===== src/rtl/dmem_arbiter.sv =====
// Data-memory arbiter between the MEM-stage CPU port and an external port, with a
// starvation guard. Optional stall statistics are enabled by defining DMEM_ARB_STATS_EN.
module dmem_arbiter #(
  parameter int MAX_WAIT  = 4,
  parameter int EXT_BURST = 2,
  parameter int WAIT_W    = 3,
  parameter int CNT_W     = 16
) (
  input  logic              clk,
  input  logic              rst,
  input  logic              cpu_req,
  input  logic              cpu_we,
  input  logic [31:0]       cpu_addr,
  input  logic [31:0]       cpu_wdata,
  output logic [31:0]       cpu_rdata,
  output logic              cpu_stall,
  input  logic              ext_req,
  input  logic              ext_we,
  input  logic [31:0]       ext_addr,
  input  logic [31:0]       ext_wdata,
  output logic              ext_gnt,
  output logic [31:0]       ext_rdata,
  output logic              ext_valid,
  output logic [31:0]       mem_addr,
  output logic [31:0]       mem_wdata,
  output logic              mem_we,
  input  logic [31:0]       mem_rdata,
  output logic              arb_state
`ifdef DMEM_ARB_STATS_EN
  , output logic [CNT_W-1:0] stall_cnt
`endif
);

  // Handshake: ext_req is held by the requester until ext_gnt is seen high in a
  // cycle; that cycle performs the access. cpu_req is retried while cpu_stall=1.

  typedef enum logic {
    S_CPU = 1'b0,
    S_EXT = 1'b1
  } state_t;

  localparam logic [WAIT_W-1:0] WAIT_SAT  = WAIT_W'(MAX_WAIT);
  localparam logic [WAIT_W:0]   WAIT_LIM  = (WAIT_W + 1)'(MAX_WAIT);
  localparam logic [WAIT_W:0]   BURST_LIM = (WAIT_W + 1)'(EXT_BURST);

  state_t              state;
  logic [WAIT_W-1:0]   wait_cnt;
  logic [WAIT_W-1:0]   burst_cnt;
  logic                cpu_gnt;
  logic                ext_denied;
  logic                ext_rd_gnt;
  logic [WAIT_W:0]     wait_inc;
  logic [WAIT_W:0]     burst_inc;

  assign arb_state = state;

  always_comb begin
    cpu_gnt   = 1'b0;
    ext_gnt   = 1'b0;
    mem_addr  = cpu_addr;
    mem_wdata = cpu_wdata;
    mem_we    = 1'b0;
    if (state == S_CPU) begin
      cpu_gnt = cpu_req;
      ext_gnt = ext_req & ~cpu_req;
    end else begin
      ext_gnt = ext_req;
      cpu_gnt = cpu_req & ~ext_req;
    end
    if (ext_gnt) begin
      mem_addr  = ext_addr;
      mem_wdata = ext_wdata;
      mem_we    = ext_we;
    end else if (cpu_gnt) begin
      mem_we = cpu_we;
    end
  end

  assign cpu_stall  = cpu_req & ~cpu_gnt;
  assign cpu_rdata  = mem_rdata;
  assign ext_denied = ext_req & ~ext_gnt;
  assign ext_rd_gnt = ext_gnt & ~ext_we;
  assign wait_inc   = {1'b0, wait_cnt} + (WAIT_W + 1)'(1);
  assign burst_inc  = {1'b0, burst_cnt} + (WAIT_W + 1)'(1);

  // The switch fires on the edge that ends the MAX_WAIT-th denied cycle, so the
  // CPU wins exactly MAX_WAIT conflicting cycles before the external burst.
  always_ff @(posedge clk or posedge rst) begin
    if (rst) begin
      state     <= S_CPU;
      wait_cnt  <= '0;
      burst_cnt <= '0;
      ext_valid <= 1'b0;
      ext_rdata <= '0;
    end else begin
      ext_valid <= ext_rd_gnt;
      if (ext_rd_gnt) ext_rdata <= mem_rdata;

      if (ext_gnt) wait_cnt <= '0;
      else if (ext_denied && wait_cnt != WAIT_SAT) wait_cnt <= wait_cnt + WAIT_W'(1);

      case (state)
        S_CPU: begin
          if (ext_denied && wait_inc >= WAIT_LIM) begin
            state     <= S_EXT;
            burst_cnt <= '0;
          end
        end
        S_EXT: begin
          if (ext_gnt) burst_cnt <= burst_cnt + WAIT_W'(1);
          if (!ext_req || burst_inc >= BURST_LIM) state <= S_CPU;
        end
        default: state <= S_CPU;
      endcase
    end
  end

`ifdef DMEM_ARB_STATS_EN
  always_ff @(posedge clk or posedge rst) begin
    if (rst) stall_cnt <= '0;
    else if (cpu_stall && stall_cnt != {CNT_W{1'b1}}) stall_cnt <= stall_cnt + CNT_W'(1);
  end
`else
  logic [CNT_W-1:0] unused_cnt_w;
  assign unused_cnt_w = '0;
`endif

endmodule

===== config.mk =====
export PLATFORM = ihp-sg13g2
export DESIGN_NAME = dmem_arbiter
export DESIGN_NICKNAME = d
export VERILOG_FILES = /design/src/rtl/dmem_arbiter.sv
export SDC_FILE = /design/constraint.sdc
export NUM_CORES = 1
export LEC_CHECK = 0
export BUFFER_PORTS_ARGS = -buffer_cell sg13g2_buf_4
export CORE_MARGIN = 24
export CORE_UTILIZATION = 39
export CTS_BUF_LIST = sg13g2_buf_8
export DETAILED_ROUTE_END_ITERATION = 10
export GPL_ROUTABILITY_DRIVEN = 0
export GPL_TIMING_DRIVEN = 0
export HOLD_SLACK_MARGIN = 0.06
export PLACE_DENSITY = 0.95
export SETUP_SLACK_MARGIN = 0.02
export SYNTH_ARGS = -nofsm -noshare
export SYNTH_HDL_FRONTEND = slang
export SYNTH_SLANG_ARGS = --single-unit

===== constraint.sdc =====
create_clock -name clk -period 1.5 [get_ports clk]
set_clock_uncertainty 0.05 [all_clocks]
set_input_delay 0.3 -clock clk [delete_from_list [all_inputs] [get_ports clk]]
set_output_delay 0.3 -clock clk [all_outputs]
set_load 0.03 [all_outputs]

==> flow_summary.json <==
{
  "hold_depth": 2,
  "fin_cells": 563,
  "antenna_found_initial": 0,
  "place_area_sq_um": 9020,
  "p_clk_frac": 0.154,
  "yosysMostFrequentCell": "mux2_1",
  "wl_metal3_um": 10100,
  "ff2ff_setup_slack_ps": 170,
  "ir_worst_vdd_mv": 4.27,
  "final_area_sq_um": 10100,
  "yosys_warnings": 1,
  "final.period_utilization": 1.08,
  "drv_fanout": 0,
  "path_clk_slew_ps": 30,
  "period_minus_slack_ps": 1620,
  "fmax_mhz": 619,
  "clock_path_buffers": 2,
  "core_sq_um": 11000,
  "synth_fp_nets": 385,
  "synth_compound_area_frac": 0.0246,
  "yosys.cell_types.count": 23,
  "cap_viol_max_count": 0,
  "ios": 299,
  "setup_slack_ps": -116,
  "worst_ep_required_time_ps": 1150,
  "cts_hold_buf": 0,
  "cts.sinks": 40,
  "switching_share": 0.296,
  "antenna_left": 0,
  "synth-seq-cells": 40,
  "metal3_usage": 0.176,
  "netlist_area_sq_um": 4570,
  "path_class": "primary input to primary output",
  "synth_comb_area_leader": "multiplexers",
  "seq_area_sq_um": 1960,
  "powerDensity_nw_per_um2": 478,
  "worst_slew_pin_slew_ps": 278,
  "cts_tree": "built",
  "metal2_length_um": 14900,
  "relSlewSlack": 0.889,
  "metal2_usage": 0.344,
  "grt_pass1_wl_um": 31300,
  "clk_latency_ps": 170,
  "rr_endpoint": "ext_rdata[0]",
  "violations": "setup timing",
  "drive_above_1_share": 0.599,
  "metal4_usage": 0,
  "synth.avg_cell_area_sq_um": 20.9,
  "r2r_start": "arb_state",
  "yosysTopAreaCell": "dfrbpq_1",
  "holdPathEnd": "wait_cnt[0]",
  "taps": 0,
  "grt_pass1_vias": 3301,
  "track_usage": 0.125,
  "yosys.area_share.simple": 0.0421,
  "wirelength_um": 26500,
  "start_kind": "primary input",
  "rows": 27,
  "fillers": 251,
  "end_kind": "primary output",
  "grt_max_degree": 9,
  "fp.dieW_um": 156,
  "worst-r2r-cell-count": 7,
  "slew_violations": 0,
  "start_util": 0.415,
  "ys_top_cells_by_count": "97 x mux2_1, 40 x dfrbpq_1, 32 x buf_1, 7 x buf_8, 6 x nor2_1",
  "synth_ff_type": "dfrbpq_1",
  "busiest_layer": "Metal2",
  "muxShareOfSynthArea": 0.385,
  "synth-xor-area-share": 0.00635,
  "pwr-share-comb": 0.435,
  "power_frac_seq": 0.411,
  "nets": 731,
  "hpwlAfterDp_um": 19400,
  "vias": 3360,
  "first_iter_violations": 374,
  "crit_fanout": 8,
  "hp-class": "primary input to flip-flop",
  "placedCellCount": 535,
  "first_pass_iters": 4,
  "p_leak_nw": 219,
  "internal-power_mw": 3.39,
  "finish.utilization": 0.913,
  "antennaDiodeCount": 0,
  "multi_input_area_sq_um": 2100,
  "hp-start": "ext_req",
  "ctsHtreeMaxLevel": 3,
  "wl_per_cell_um": 47.0,
  "synthCells": 219,
  "cp.arrival_ps": 1270,
  "root_buffer": "buf_8",
  "finalHoldViolCount": 0,
  "grt_overflow": 0,
  "finalSetupViolCount": 59,
  "drc": 0,
  "ys_top_cells_by_area": "dfrbpq_1 43%, mux2_1 39%, buf_1 5.1%, buf_8 3.6%, a21o_1 1.1%",
  "yosysSeqAreaShare": 0.429,
  "dieArea_sq_um": 24400,
  "wl_metal4_um": 1490,
  "synth_top_area_frac": 0.429,
  "grt_setup_unrepaired": "yes",
  "die_y_um": 156,
  "syn_to_final_growth_pct": 120,
  "routed_via_density": 5.97,
  "status": "finished, violations left",
  "portBuffers": 297,
  "switchingPower_mw": 1.42,
  "numCtsBuffers": 9
}
-- state kept, by name, summed over array words and instances (netlist names) --
register	flops
ext_valid	1
arb_state	1
burst_cnt	3
ext_rdata	32
wait_cnt	3
-- cell families after synthesis --
group | Yosys count
AO/OA/AOI/OAI | 10
XOR/XNOR | 2
buffers and inverters | 49
flip-flops | 40
multiplexers | 97
AND/OR/NAND/NOR | 21
-- repair_timing --
action	CTS	global route
resized for setup	38	32
endpoints found under the setup margin	89	65
setup buffers	18	5
gates cloned	0	0
pin swaps	2	1
-- worst max path at each step --
stage	slack, ps	depth (start not counted)	endpoint	from
global route	-150	10	mem_addr[2]	cpu_req
floorplan	170	6	mem_addr[0]	arb_state
global placement	-40	2	ext_rdata[30]	rst
CTS	-60	10	mem_wdata[25]	arb_state
detailed placement	-610	10	mem_wdata[25]	ext_req
finish	-120	10	mem_addr[2]	cpu_req
-- layout make-up --
| class | instances | share of cell area |
|---|---|---|
| multi-input combinational | 130 | 0.209 |
| clock buffer | 9 | 0.0211 |
| sequential | 40 | 0.195 |
| buffer | 43 | 0.0640 |
| timing repair buffer | 335 | 0.506 |
| inverter | 6 | 0.00505 |
-- cell usage in the layout, fill, tap and decap left out, types with 2 or more instances in the layout --
master and instances:
a21o_1 4, inv_1 4, o21ai_1 4, buf_8 35, nand3_1 3, buf_1 56, buf_16 14, dfrbpq_1 39
xor2_1 2, buf_4 281, and3_1 2, nand2_1 4, nor2_1 6, mux2_1 97
-- metrics by stage --
step	hold WS [ps]	setup WS (ps)	TNS [ps]	power, mW
floorplan	240	166	0	2.81
global placement	253	-41.2	-1570	3.70
detailed placement	262	-606	-23540	3.77
CTS	217	-61.3	-1150	4.59
global route	235	-147	-5600	4.96
finish	241	-116	-3740	4.81
-- power groups by stage --
stage	registers [mW]	clock network [mW]	logic [mW]
5_1_grt	2.00	0.784	2.18
6_report	1.98	0.739	2.09
2_1_floorplan	2.13	0	0.672
3_3_place_gp	1.94	0	1.76
3_5_place_dp	1.95	0	1.82
4_1_cts	1.94	0.703	1.94
-- critical path: stages --
cell and delay (ps):
buf_16 60, nor2b_2 90, nand2b_2 160, inv_4 70, buf_16 80, buf_16 70
buf_16 60, buf_16 70, mux2_1 190, buf_8 100
-- layer usage --
metal,part of all wire,vias up
Metal1,-,1466
Metal2,0.56,1718
Metal3,0.38,174
Metal4,0.056,2
Metal5,0.00011,-
Note: power is estimated with default switching activity, not from simulation.
